[config.mk]
export PLATFORM = asap7
export DESIGN_NAME = point_spawn_ctrl
export DESIGN_NICKNAME = d
export VERILOG_FILES = /design/src/rtl/game_pkg.sv /design/src/rtl/lfsr16.sv /design/src/rtl/point_spawn_ctrl.sv
export SDC_FILE = /design/constraint.sdc
export NUM_CORES = 1
export LEC_CHECK = 0
export ABC_AREA = 0
export ABC_CLOCK_PERIOD_IN_PS = 345
export BUFFER_PORTS_ARGS = -buffer_cell BUFx2_ASAP7_75t_R
export CORE_MARGIN = 1.2
export CORE_UTILIZATION = 40
export CORNER = TC
export CTS_CLUSTER_DIAMETER = 5
export CTS_CLUSTER_SIZE = 8
export DETAILED_ROUTE_END_ITERATION = 16
export GPL_TIMING_DRIVEN = 0
export MAX_ROUTING_LAYER = M5
export PLACE_DENSITY_LB_ADDON = 0.12
export REMOVE_ABC_BUFFERS = 1
export SYNTH_ARGS = -nofsm -noshare
export SYNTH_HDL_FRONTEND = slang
export SYNTH_SLANG_ARGS = --single-unit
[constraint.sdc]
# times in ps, capacitances in fF
create_clock -name clk -period 345 [get_ports clk]
set_input_delay 69 -clock clk [delete_from_list [all_inputs] [get_ports clk]]
set_output_delay 69 -clock clk [all_outputs]
set_load 2 [all_outputs]
[src/rtl/game_pkg.sv]
// Shared constants and types for the playfield game blocks.
package game_pkg;

    localparam int FIELD_W   = 1024;
    localparam int FIELD_H   = 768;
    localparam int MARGIN_LO = 5;
    localparam int MARGIN_HI = 10;

    localparam int N_SLOTS = 15;
    localparam int COORD_W = 11;

    localparam int X_MIN = MARGIN_LO;
    localparam int X_MAX = FIELD_W - MARGIN_HI;
    localparam int Y_MIN = MARGIN_LO;
    localparam int Y_MAX = FIELD_H - MARGIN_HI;

    localparam logic [15:0] LFSR_MASK = 16'hB400;
    localparam logic [15:0] LFSR_SEED = 16'hACE1;

    typedef enum logic [1:0] {
        IDLE,
        DRAW_X,
        DRAW_Y,
        WRITE
    } spawn_state_t;

    typedef logic [3:0] slot_idx_t;

endpackage

[src/rtl/lfsr16.sv]
// 16-bit Galois LFSR, free-running whenever reset is low.
module lfsr16
    import game_pkg::*;
#(
    parameter logic [15:0] SEED = LFSR_SEED,
    parameter logic [15:0] MASK = LFSR_MASK
) (
    input  logic        clk,
    input  logic        rst,
    output logic [15:0] value
);

    always_ff @(posedge clk) begin
        if (rst) begin
            value <= SEED;
        end else begin
            value <= {1'b0, value[15:1]} ^ (value[0] ? MASK : 16'h0000);
        end
    end

endmodule

[src/rtl/point_spawn_ctrl.sv]
// Point table owner: periodic spawn of random in-range points
// into the lowest free slot, with a retire port for game logic.
module point_spawn_ctrl #(
    parameter int          TICK_CYCLES = 65000000,
    parameter int          N_SLOTS     = game_pkg::N_SLOTS,
    parameter int          COORD_W     = game_pkg::COORD_W,
    parameter int          X_MIN       = game_pkg::X_MIN,
    parameter int          X_MAX       = game_pkg::X_MAX,
    parameter int          Y_MIN       = game_pkg::Y_MIN,
    parameter int          Y_MAX       = game_pkg::Y_MAX,
    parameter logic [15:0] LFSR_SEED   = game_pkg::LFSR_SEED
) (
    input  logic                             clk,
    input  logic                             rst,
    input  logic                             enable,
    input  logic                             collect_valid,
    input  logic [3:0]                       collect_idx,
    output logic [N_SLOTS-1:0][COORD_W-1:0]  position_x,
    output logic [N_SLOTS-1:0][COORD_W-1:0]  position_y,
    output logic [N_SLOTS-1:0]               point_valid,
    output logic                             spawn_pulse,
    output logic [3:0]                       spawn_idx,
    output logic                             table_full
);

    import game_pkg::*;

    localparam int CNT_W = (TICK_CYCLES > 1) ? $clog2(TICK_CYCLES) : 1;
    localparam logic [CNT_W-1:0]   CNT_LAST = CNT_W'(TICK_CYCLES - 1);
    localparam logic [COORD_W-1:0] XLO      = COORD_W'(X_MIN);
    localparam logic [COORD_W-1:0] XHI      = COORD_W'(X_MAX);
    localparam logic [COORD_W-1:0] YLO      = COORD_W'(Y_MIN);
    localparam logic [COORD_W-1:0] YHI      = COORD_W'(Y_MAX);
    localparam slot_idx_t          LAST_IDX = slot_idx_t'(N_SLOTS - 1);

    spawn_state_t       state;
    spawn_state_t       state_nxt;
    logic [CNT_W-1:0]   tick_cnt;
    logic               tick;
    logic               pending;
    logic [15:0]        lfsr;
    logic               unused_lfsr;
    logic [COORD_W-1:0] cand;
    logic [COORD_W-1:0] cx;
    logic [COORD_W-1:0] cy;
    logic               x_ok;
    logic               y_ok;
    logic               take;
    logic               latch_x;
    logic               latch_y;
    logic               write_en;
    slot_idx_t          target;
    logic [N_SLOTS-1:0] valid_nxt;

    function automatic slot_idx_t first_free(input logic [N_SLOTS-1:0] v);
        first_free = '0;
        for (int i = N_SLOTS - 1; i >= 0; i--) begin
            if (!v[i]) first_free = slot_idx_t'(i);
        end
    endfunction

    lfsr16 #(
        .SEED (LFSR_SEED),
        .MASK (LFSR_MASK)
    ) u_lfsr (
        .clk   (clk),
        .rst   (rst),
        .value (lfsr)
    );

    assign unused_lfsr = ^lfsr[15:10];
    assign cand        = COORD_W'(lfsr[9:0]);
    assign x_ok        = (cand >= XLO) && (cand <= XHI);
    assign y_ok        = (cand >= YLO) && (cand <= YHI);
    assign table_full  = &point_valid;
    assign target      = first_free(point_valid);
    assign tick        = enable && (tick_cnt == CNT_LAST);

    always_ff @(posedge clk) begin
        if (rst) begin
            state <= IDLE;
        end else begin
            state <= state_nxt;
        end
    end

    always_comb begin
        state_nxt = state;
        take      = 1'b0;
        latch_x   = 1'b0;
        latch_y   = 1'b0;
        write_en  = 1'b0;
        unique case (state)
            IDLE: begin
                if (pending) begin
                    take = 1'b1;
                    if (!table_full) state_nxt = DRAW_X;
                end
            end
            DRAW_X: begin
                if (x_ok) begin
                    latch_x   = 1'b1;
                    state_nxt = DRAW_Y;
                end
            end
            DRAW_Y: begin
                if (y_ok) begin
                    latch_y   = 1'b1;
                    state_nxt = WRITE;
                end
            end
            WRITE: begin
                write_en  = !table_full;
                state_nxt = IDLE;
            end
            default: state_nxt = IDLE;
        endcase
    end

    // A tick landing while a spawn is already pending is dropped.
    always_ff @(posedge clk) begin
        if (rst) begin
            tick_cnt <= '0;
            pending  <= 1'b0;
            cx       <= '0;
            cy       <= '0;
        end else begin
            if (tick) begin
                tick_cnt <= '0;
            end else if (enable) begin
                tick_cnt <= tick_cnt + CNT_W'(1);
            end
            if (take) begin
                pending <= 1'b0;
            end else if (tick) begin
                pending <= 1'b1;
            end
            if (latch_x) cx <= cand;
            if (latch_y) cy <= cand;
        end
    end

    // Write uses the pre-collect free set, so it wins on a shared slot.
    always_comb begin
        valid_nxt = point_valid;
        if (collect_valid && (collect_idx <= LAST_IDX)) begin
            valid_nxt[collect_idx] = 1'b0;
        end
        if (write_en) begin
            valid_nxt[target] = 1'b1;
        end
    end

    always_ff @(posedge clk) begin
        if (rst) begin
            position_x  <= '0;
            position_y  <= '0;
            point_valid <= '0;
            spawn_pulse <= 1'b0;
            spawn_idx   <= '0;
        end else begin
            point_valid <= valid_nxt;
            spawn_pulse <= write_en;
            if (write_en) begin
                position_x[target] <= cx;
                position_y[target] <= cy;
                spawn_idx          <= target;
            end
        end
    end

endmodule
After elaboration in Yosys (flattened, before gate mapping) --
Cells that the tools add are included.
Word-level totals: register bits after elaboration 415, bits of input ports 8, output and inout bits 351
Operators by class: add/subtract/negate cells 1, order comparisons 8, equality and inequality tests 8, mux-type cells 38, bitwise logic cells 4, reductions and logical operators 12
Operator list (number):
- 165-bit bitwise mux | 2
- 4-bit two-way mux | 15
- 11-bit demux with 4-bit select | 1
- 15-bit two-way mux | 2
- 26-bit by 1-bit adder with 26-bit output, second input constant | 1
- 26-bit == test, second input constant | 1
- 10-bit less-or-equal comparator, second input constant | 2
- 16-bit two-way mux | 1
- 15-bit by 16-bit XOR with 16-bit output | 1
- 15-bit bitwise AND | 1
- 15-bit NOT | 1
- 15-bit OR | 1
- 15-bit AND reduction | 1
- 11-bit two-way mux | 1
- 10-bit by 3-bit greater-or-equal comparator with 1-bit output, second input constant | 1
- 4-bit by 5-bit less-than comparator with 1-bit output, second input constant | 2
- 1-bit two-way mux | 9
- 1-bit demux with 4-bit select | 2
- 4-bit by 1-bit greater-or-equal comparator with 1-bit output, second input constant | 2
- 2-bit two-way mux | 4
- 2-bit != test, second input constant | 4
- 2-bit case mux with 4 select lines | 1
- 1-bit logical AND | 6
- 2-bit == test, second input constant | 2
- 6 further kinds | 7

Longest topological paths before layout --
Gate-level depths: netlist of run 1.
depth in word-level cells 21, mapped depth 8

Modules after synthesis --
A second synthesis of run 1 with hierarchy kept.
Unflattened totals: cell total of the unflattened synthesis 1828, area, all modules 237.887 um^2
By module, submodules not included:
- point_spawn_ctrl | times used 1, cells each 1775, area each 230.131 um^2, sequential area each 107.600 um^2
- lfsr16 | times used 1, cells each 53, area each 7.757 um^2, sequential area each 4.666 um^2

Worst setup path before layout of run 1 --
OpenSTA, ideal clock, no wires.
kind flip-flop to flip-flop, from register tick_cnt[2], to register tick_cnt[18], library setup time 14.8 ps, arrival 322.3 ps, required time 330.2 ps, setup slack 7.9 ps, stages on the path, launching flop included 9, path buffers 2, clock period less this slack 337.1 ps, cell sequence DFFHQNx1 OR4x1 OR4x1 BUFx3 OR4x1 BUFx3 OR4x1 XOR2x2 AND2x4
On the way: longest elaborated chain between the ends 3, elaborated cells on any way between the ends 4, classes of those cells 1 x add/sub; 1 x eq/ne; 2 x reduce/logical
RTL lines:
- start, declared | RTL line point_spawn_ctrl.sv:38 | logic [CNT_W-1:0] tick_cnt;
- start signal, assigned | RTL line point_spawn_ctrl.sv:131 | tick_cnt <= tick_cnt + CNT_W'(1);
- parallel branches: the longest is 3 deep, another holds 26-bit by 1-bit adder with 26-bit output
Several ways; the timed one is not identified. A chain may end at the register's enable or synchronous reset.

==> results of run 1 <==
metrics by stage:
stage | worst slack, ps | total power, mW | std cells | utilization, %
4_1_cts | -6.90 | 3.55 | 2654 | 49.6
3_5_place_dp | -217 | 1.44 | 2465 | 43.8
5_1_grt | -28.3 | 3.61 | 2704 | 50.8
3_3_place_gp | -1710 | 1.43 | 2450 | 43.1
6_report | -42.4 | 3.54 | 2704 | 50.8
2_1_floorplan | -263 | 1.40 | 1938 | -
cell families (layout without fill, tap and decap cells):
kind of cell | Yosys count | in the layout
AO/OA/AOI/OAI | 478 | 491
XOR/XNOR | 15 | 15
buffers and inverters | 616 | 966
flip-flops | 385 | 385
other | 1 | 30
AND/OR/NAND/NOR | 608 | 633
worst max-delay path: stages:
cell and delay (ps):
BUFx8 40, BUFx24 57, NOR2x1 118, INVx1 60, OAI21x1 25
timing repair:
action | CTS | global route
hold buffers | 0 | 0
setup buffers | 51 | 28
pin swaps | 50 | 24
gates cloned | 29 | 22
gates resized for setup | 58 | 40
endpoints found under the setup margin | 296 | 286
layer usage:
layer	vias up	GRT usage, %	routed length [um]
M7	-	-	0
M1	7512	-	-
M6	0	-	0
M4	308	3.35	784
M3	1495	22.1	3550
M2	10933	28.6	3290
M5	0	3.44	309
Yosys cell counts:
cell / instances / share of area, %
INVx1: 422 / 7.4
DFFHQNx1: 385 / 45
NOR2x1: 244 / 8.5
AO21x1: 236 / 8.2
BUFx2: 189 / 5.5
AND3x1: 166 / 5.8
OR3x1: 105 / 3.7
OA21x2: 67 / 2.7
AO221x1: 63 / 3.7
OAI21x1: 52 / 2.4
OA211x2: 35 / 1.6
NAND2x1: 28 / 0.98
AND2x2: 24 / 0.84
AOI21x1: 20 / 0.93
OR4x1: 17 / 0.69
OR2x2: 10 / 0.35
XOR2x2: 9 / 0.57
OR5x1: 6 / 0.28
XNOR2x2: 6 / 0.38
AND4x1: 5 / 0.20
BUFx3: 5 / 0.17
AND5x1: 2 / 0.093
AO32x1: 2 / 0.093
AND2x4: 1 / 0.058
AO211x2: 1 / 0.093
AOI211x1: 1 / 0.070
OAI22x1: 1 / 0.058
TIELOx1: 1 / 0.017
where the power goes:
group | switching (mW) | total, mW | internal (mW)
combinational | 0.0458 | 0.0624 | 0.0165
clock | 0.698 | 2.13 | 1.43
sequential | 0.00499 | 1.35 | 1.34
path summary, 6_finish.rpt:
| path | from | end | cells past startpoint | slack, ps |
|---|---|---|---|---|
| setup reg to reg | point_valid[6] | position_x[52] | 10 | -11 |
| hold / removal | enable | tick_cnt[1] | 4 | 22 |
| setup / recovery | rst | position_x[38] | 5 | -42 |
| hold reg to reg | u_lfsr.value[12] | u_lfsr.value[11] | 1 | 47 |
layout make-up:
cell class	count	area, sq um	area share, %
clock buffers	97	23.8	7.54
clock inverters	12	1.82	0.578
inverters	422	18.6	5.91
multi-input cells	1139	113	35.8
flip-flops and latches	385	112	35.6
well taps	184	5.37	1.70
tie cells	30	1.31	0.416
repair buffers	434	39.0	12.4
repair inverters	1	0.0875	0.0277
state kept, by name (all words and copies together) (netlist names):
| signal | count |
|---|---|
| position_y | 150 |
| cx | 10 |
| spawn_idx | 4 |
| point_valid | 15 |
| tick_cnt | 26 |
| u_lfsr.value | 16 |
| position_x | 150 |
| pending | 1 |
| spawn_pulse | 1 |
| state | 2 |
| cy | 10 |
==> run_results.csv, run 1 <==
group,metric,value,unit
outcome,status,"finished with violations",
outcome,failed_checks,"setup timing",
global_routing,grt_start_max_net_pins,89,
detailed_routing,drt_wl_total,7.93,mm
global_routing,grt_pass1_vias,17683,
finish,final_nets,2488,
sta,fin_crit_sh,112,%
sta,fmax,2580,MHz
sta,setup_tns,-2141,ps
finish,antennaDiodeCount,0,
floorplanning,num_io_pins,359,
logic_synthesis,yosysWarnings,1,
sta,final.setup_skew,9.07,ps
floorplanning,dieArea,754,sq um
floorplanning,die_height,27.5,um
cts,htree_levels,3,
worst_setup_path,worstPathRequired,417,ps
cts,clk_root_buffer_cell,"BUFx8",
cts,cts_made_buffers,67,
finish,fillers,3220,
finish,layout_commonest_cell,"INVx1",
sta,slew_viol_final,0,
logic_synthesis,syn-mean-instance-area,0.119,sq um
floorplanning,core-area,621,sq um
cts,cts.clk_slew.worst_paths,10,ps
logic_synthesis,synth-compound-area-share,19.9,%
detailed_routing,wl_per_cell,2.93,um
finish,post_route_cells_drive_above_1_share,30.4,%
global_routing,grt_pass1_wl,10.9,mm
pwr,power_density,11200,nW/um^2
pwr,vdd_drop_max,4.50,mV
global_routing,grt_overflow,0,
detailed_routing,firstDrtPassIters,4,
sta,holdWs,21.6,ps
placement,numPortBuffers,328,
flow_run,cap_violations,0,
worst_setup_path,critPathKind,"primary input to flop",
cts,insertion_delay,95,ps
cts,clockBufferDepth,3,
logic_synthesis,synth_comb_area_leader,"simple AND/OR/NAND/NOR gates",
logic_synthesis,synth_adder_area_share,0,%
sta,setup_viol,150,
cts,numClockSinks,385,
finish,syn_to_final_growth,25.6,%
sta,worstMarginPinSlew,222,ps
worst_setup_path,endpoint_kind,"flop",
floorplanning,die_w,27.5,um
detailed_routing,drt_iter0_markers,508,
detailed_routing,drc,0,
sta,rsz0062_at_grt,"true",
floorplanning,fp-row-count,92,
sta,finalCriticalPeriod,387,ps
cts,cts_tree,"built",
detailed_routing,vias_per_cell,7.49,
sta,fin_ws,-42.4,ps
worst_setup_path,crit_arrival,459,ps
hold_path,hold_path.class,"primary input to flop",
sta,finalHoldViolations,0,
logic_synthesis,syn-instance-count,2103,
worst_setup_path,start_kind,"primary input",
detailed_routing,antenna_left,0,
finish,final_cell_mix,"415 x INVx1, 381 x DFFHQNx1, 345 x BUFx2",
logic_synthesis,synth_area,251,sq um
logic_synthesis,synth_simple_gate_area_share,21.4,%
placement,routabilityCongestion,0.588,
logic_synthesis,yosysUniqueCellTypes,28,
finish,fin_area,315,sq um
global_routing,grt_usage,15.3,%
floorplanning,initial_core_util,40.4,%
sta,relSlewSlack,30.6,%
logic_synthesis,ys_seq_area_share,44.7,%
pwr,power_leakage,348,nW
logic_synthesis,ys_ff_latch,385,
logic_synthesis,synthXorXnorAreaFrac,0.958,%
placement,dp_hpwl,4.57,mm
placement,placed_cell_area,272,sq um
worst_setup_path,path_max_fanout,88,
detailed_routing,routed-via-count,20248,
Power figures use the tool's default switching activity.
==> run 2: changes to the inputs <==
--- a/config.mk
+++ b/config.mk
@@ -20,4 +20,6 @@
 export REMOVE_ABC_BUFFERS = 1
 export SYNTH_ARGS = -nofsm -noshare
 export SYNTH_HDL_FRONTEND = slang
+export SYNTH_HIERARCHICAL = 1
+export SYNTH_MINIMUM_KEEP_SIZE = 0
 export SYNTH_SLANG_ARGS = --single-unit
==> run 2 against run 1 <==
  * The flow still finishes with violations (setup timing)
  * Cell area decreased by 2.7%
  * Highest routed layer unchanged
  * Non-clock buffer count rose by 32
  * Sequential share of layout area rose by 1.0 points
  * Clock skew up 5.2 ps
  * Routed wire length shrank 0.32%
  * First-iteration DRC count fell by 12%
  * Sequential cell count is the same
  * Power shrank 4.2%
  * Count of clock-buffer cells in the layout decreased by 17
  * Register-to-register slack lost 19 ps
  * Die area is 4.9% lower
  * Largest cell class is now registers
  * Area after synthesis is 5.4% lower
==> run_results.csv, run 2 <==
group,metric,value,unit
sta,slew_viol_final,0,
sta,fin_ws,-33.0,ps
sta,fmax,2650,MHz
worst_setup_path,critPathKind,"flop to primary output",
finish,final_cell_mix,"378 x DFFHQNx1, 363 x INVx1, 337 x BUFx2",
global_routing,grt_start_max_net_pins,91,
floorplanning,die_height,26.8,um
placement,numPortBuffers,328,
detailed_routing,wl_m3,3.65,mm
floorplanning,core-area,584,sq um
cts,clk_root_buffer_cell,"BUFx8",
pwr,p_total,3.39,mW
cts,insertion_delay,106,ps
sta,relSlewSlack,51.1,%
worst_setup_path,critPathTopFamily,"simple AND/OR/NAND/NOR gates",
worst_setup_path,path_max_fanout,5,
placement,dp_slack,-200,ps
detailed_routing,antenna_left,0,
detailed_routing,firstDrtPassIters,4,
finish,fin_area,307,sq um
finish,syn_to_final_growth,29.1,%
placement,routabilityCongestion,0.606,
worst_setup_path,critPathSlowestCell,"DFFHQNx2",
cts,htree_levels,2,
global_routing,grt_usage,16.0,%
logic_synthesis,syn-instance-count,1822,
logic_synthesis,yosysWarnings,33,
cts,cts_tree,"built",
finish,fillers,3008,
worst_setup_path,crit_start,"point_valid[8]",
floorplanning,fp-row-count,89,
detailed_routing,vias_per_cell,7.98,
pwr,power_density,11100,nW/um^2
hold_path,hold_path.class,"primary input to flop",
floorplanning,die_w,26.8,um
cts,cts.clk_slew.worst_paths,11,ps
worst_setup_path,r2r-end,"position_x[74]",
placement,placed_cell_area,259,sq um
detailed_routing,drc,0,
detailed_routing,wl_per_cell,3.21,um
global_routing,grt_pass1_wl,10.7,mm
sta,rsz0062_at_grt,"true",
floorplanning,initial_core_util,40.7,%
sta,final.setup_skew,14.2,ps
detailed_routing,drt_iter0_markers,449,
hold_path,holdPathStages,4,
flow_run,cap_violations,0,
worst_setup_path,endpoint,"table_full",
sta,fin_crit_sh,110,%
detailed_routing,wl_m4,975,um
worst_setup_path,cp_cell_sequence,"OR4x1, OR4x2, INVx2, BUFx6f",
worst_setup_path,cp.depth,4,
worst_setup_path,crit_buf_inv,2,
worst_setup_path,r2r_slack,-30,ps
outcome,status,"finished with violations",
finish,layout_commonest_cell,"DFFHQNx1",
worst_setup_path,r2r-start,"point_valid[7]",
outcome,failed_checks,"setup timing",
floorplanning,dieArea,717,sq um
worst_setup_path,ff2ff_path_depth,10,
finish,antennaDiodeCount,0,
cts,numClockSinks,385,
finish,final_util,52.5,%
detailed_routing,routed-via-count,19608,
global_routing,grt_pass1_vias,16717,
logic_synthesis,synth_area,238,sq um
placement,dp_hpwl,4.51,mm
worst_setup_path,crit_arrival,309,ps
logic_synthesis,syn-mean-instance-area,0.130,sq um
detailed_routing,drt_wl_total,7.90,mm
finish,final_nets,2263,
finish,largestRegisters,"position_x (150), position_y (150), tick_cnt (26)",
worst_setup_path,critPathMaxStageDelay,70,ps
sta,finalHoldViolations,0,
cts,clockBufferDepth,3,
sta,finalCriticalPeriod,378,ps
worst_setup_path,endpoint_kind,"primary output",
global_routing,grt_overflow,0,
sta,worstMarginPinSlew,156,ps
pwr,power_leakage,351,nW
pwr,vdd_drop_max,4.28,mV
worst_setup_path,start_kind,"flop",
finish,area.sequential,112,sq um
detailed_routing,wl_m2,2.90,mm
finish,post_route_cells_drive_above_1_share,43.8,%
floorplanning,num_io_pins,359,
cts,cts_made_buffers,58,
finish,multi_input_area,106,sq um
worst_setup_path,worstPathRequired,276,ps
sta,setup_viol,228,
-- run 2: final cells by class --
| type | count | share of cell area, % |
|---|---|---|
| tie cells | 30 | 0.428 |
| clock inverters | 5 | 0.261 |
| clock buffers | 80 | 6.80 |
| inverters | 371 | 5.43 |
| multi-input cells | 942 | 34.7 |
| repair buffers | 466 | 14.0 |
| flip-flops and latches | 385 | 36.6 |
| repair inverters | 1 | 0.0380 |
| well taps | 178 | 1.69 |
-- run 2: per-stage QoR --
stage / instances / hold WS, ps / setup TNS [ps]
CTS: 2382 / 6.66 / -1249
global placement: 2179 / 47.4 / -330980
floorplan: 1673 / 45.4 / -76023
global route: 2458 / 8.77 / -4405
finish: 2458 / 12.3 / -3588
detailed placement: 2196 / 47.4 / -34642
-- run 2: routing by layer --
metal  GRT usage [%]  part of all wire (%)  vias to the layer above
M5              3.75                   4.7                        0
M3              23.9                    46                     1571
M4              4.22                    12                      316
M7                 -                     0                        -
M6                 -                     0                        0
M1                 -                     -                     6989
M2              28.3                    37                    10732
-- run 2: how the worst min path moves through the flow --
stage                                 from          endpoint  slack [ps]
after floorplan           u_lfsr/value[12]  u_lfsr/value[11]          45
after global placement    u_lfsr/value[12]  u_lfsr/value[11]          47
after detailed placement  u_lfsr/value[12]  u_lfsr/value[11]          47
after CTS                           enable       tick_cnt[1]           7
after global routing                enable       tick_cnt[0]           9
final                               enable       tick_cnt[1]          12
-- run 2: repair_timing --
action | in CTS | in global routing
hold endpoints to repair | 0 | 0
hold buffers | 0 | 0
pin swaps | 78 | 84
resized for setup | 99 | 68
setup buffers | 60 | 61
cloned | 41 | 21
endpoints found under the setup margin | 308 | 251
-- run 2: report_power, final --
part,internal (mW),switching (mW)
sequential,1.36,0.0244
combinational,0.0354,0.0835
clock,1.26,0.633
-- run 2: worst reg2reg max path, stage delays in order (launching register included) --
cell and delay (ps):
DFFHQNx1 61, BUFx6f 27, OR4x1 40, AO21x1 27, AO21x2 32, BUFx6f 22, BUFx6f 20, OA211x2 44
BUFx3 28, AO21x1 25, OA211x2 34
==> run 3: changes to the inputs <==
--- a/config.mk
+++ b/config.mk
@@ -18,6 +18,7 @@
 export MAX_ROUTING_LAYER = M5
 export PLACE_DENSITY_LB_ADDON = 0.12
 export REMOVE_ABC_BUFFERS = 1
+export SKIP_LAST_GASP = 1
 export SYNTH_ARGS = -nofsm -noshare
 export SYNTH_HDL_FRONTEND = slang
 export SYNTH_HIERARCHICAL = 1
==> run 3 against run 2 <==
  * The flow still finishes with violations (setup timing)
  * Sequential cell count stayed put
  * First-iteration DRC count up 1.3%
  * Sequential share of layout area about the same
  * Routed wire length about the same
==> run_results.csv, run 3 (synthesized netlist as in run 2, its figures left out) <==
group,metric,value,unit
floorplanning,die_height,26.8,um
floorplanning,initial_core_util,40.7,%
worst_setup_path,critPathKind,"flop to primary output",
placement,dp_hpwl,4.51,mm
outcome,status,"finished with violations",
floorplanning,die_w,26.8,um
finish,layout_commonest_cell,"DFFHQNx1",
sta,rsz0062_at_grt,"true",
cts,clockBufferDepth,3,
detailed_routing,wl_per_cell,3.21,um
global_routing,grt_start_max_net_pins,91,
worst_setup_path,worstPathRequired,276,ps
detailed_routing,antenna_left,0,
detailed_routing,drc,0,
global_routing,grt_pass1_vias,16714,
finish,antennaDiodeCount,0,
hold_path,worstHoldStart,"enable",
hold_path,min_to,"tick_cnt[1]",
worst_setup_path,ff2ff_path_depth,10,
global_routing,grt_pass1_wl,10.7,mm
finish,syn_to_final_growth,29.1,%
finish,final_cell_mix,"379 x DFFHQNx1, 362 x INVx1, 337 x BUFx2",
sta,setup_viol,229,
detailed_routing,vias_per_cell,7.94,
placement,routabilityCongestion,0.606,
worst_setup_path,critPathMaxStageDelay,70,ps
worst_setup_path,r2r_slack,-32,ps
sta,fin_crit_sh,109,%
placement,numPortBuffers,328,
sta,finalHoldViolations,0,
sta,slew_viol_final,0,
finish,post_route_cells_drive_above_1_share,43.8,%
hold_path,holdPathStages,4,
outcome,failed_checks,"setup timing",
pwr,power_density,11100,nW/um^2
detailed_routing,wl_m2,2.94,mm
worst_setup_path,cp_cell_sequence,"OR4x1, OR4x2, INVx2, BUFx6f",
global_routing,grt_usage,16.0,%
worst_setup_path,critPathSlowestCell,"DFFHQNx2",
cts,cts_tree,"built",
worst_setup_path,start_kind,"flop",
floorplanning,core-area,584,sq um
cts,cts_made_buffers,58,
placement,dp_slack,-200,ps
global_routing,grt_overflow,0,
worst_setup_path,endpoint_kind,"primary output",
sta,worstMarginPinSlew,158,ps
cts,cts.clk_slew.worst_paths,11,ps
cts,clk_root_buffer_cell,"BUFx8",
hold_path,hold_path.class,"primary input to flop",
worst_setup_path,path_max_fanout,5,
sta,relSlewSlack,50.6,%
cts,insertion_delay,105,ps
pwr,power_leakage,351,nW
detailed_routing,firstDrtPassIters,5,
flow_run,cap_violations,0,
worst_setup_path,r2r-end,"position_y[70]",
detailed_routing,drt_wl_total,7.90,mm
sta,finalCriticalPeriod,378,ps
worst_setup_path,crit_arrival,309,ps
floorplanning,fp-row-count,89,
detailed_routing,wl_m3,3.63,mm
cts,htree_levels,2,
finish,final_nets,2266,
sta,fin_ws,-32.7,ps
worst_setup_path,r2r-start,"point_valid[6]",
detailed_routing,drt_iter0_markers,455,
cts,ctsHoldBuffers,0,
floorplanning,num_io_pins,359,
detailed_routing,routed-via-count,19531,
sta,fmax,2650,MHz
pwr,vdd_drop_max,4.27,mV
floorplanning,dieArea,717,sq um
sta,holdWs,13.0,ps
cts,numClockSinks,385,
sta,final.setup_skew,14.1,ps
finish,largestRegisters,"position_x (150), position_y (150), tick_cnt (26)",
detailed_routing,wl_m4,937,um
## run 3: critical path, delay by kind of cell, from the launching register on
kind | cells | cell delay, ps
flops | 1 | 70
buf+inv | 2 | 31
simple gates | 2 | 101
## run 3: routing by layer
metal  part of all wire (%)  vias up  global-route usage, %
M3                       46     1542                   23.8
M4                       12      330                   4.19
M6                        0        0                      -
M1                        -     6994                      -
M7                        0        -                      -
M2                       37    10665                   28.4
M5                      4.9        0                   3.84
## run 3: final cells by class
class / count / area, sq um
tie cells: 30 / 1.31
multi-input cells: 942 / 106
clock buffers: 80 / 20.8
repair inverters: 1 / 0.117
flip-flops and latches: 385 / 112
inverters: 371 / 16.7
fillers: 2986 / 277
clock inverters: 5 / 0.802
well taps: 178 / 5.19
repair buffers: 469 / 43.3
## run 3: worst max-delay path by stage
stage                    from              to  slack (ps)  cells past startpoint
2_1_floorplan             rst    tick_cnt[24]        -291                      3
3_3_place_gp              rst  position_x[44]       -1178                      3
3_5_place_dp   point_valid[6]  position_y[67]        -200                      6
4_1_cts        point_valid[4]      table_full         -37                      4
5_1_grt        point_valid[8]      table_full         -41                      4
6_report       point_valid[8]      table_full         -33                      4
## run 3: through the flow
stage | utilization [%] | TNS, ps | cell area [sq um] | cells | power [mW]
after floorplan | - | -76023 | 226 | 1673 | 1.47
after global placement | 43.6 | -330980 | 255 | 2179 | 1.52
after detailed placement | 44.4 | -34642 | 259 | 2196 | 1.53
after CTS | 50.6 | -1677 | 295 | 2382 | 3.40
after global routing | 52.6 | -4813 | 307 | 2461 | 3.46
final | 52.6 | -3977 | 307 | 2461 | 3.39
## run 3: timing repair
item | in CTS | in global routing
gates cloned | 41 | 22
pin swaps | 51 | 63
resized for setup | 92 | 74
setup buffers | 60 | 62
endpoints found under the hold margin | 0 | 0
setup endpoints to repair | 308 | 250
## run 3: power breakdown
| group | switching (mW) | total (mW) | internal, mW | leakage (nW) |
|---|---|---|---|---|
| Clock | 0.633 | 1.89 | 1.26 | 33.0 |
| Sequential | 0.0243 | 1.38 | 1.36 | 84.6 |
| Combinational | 0.0838 | 0.120 | 0.0357 | 233 |
| Total | 0.741 | 3.39 | 2.65 | 351 |
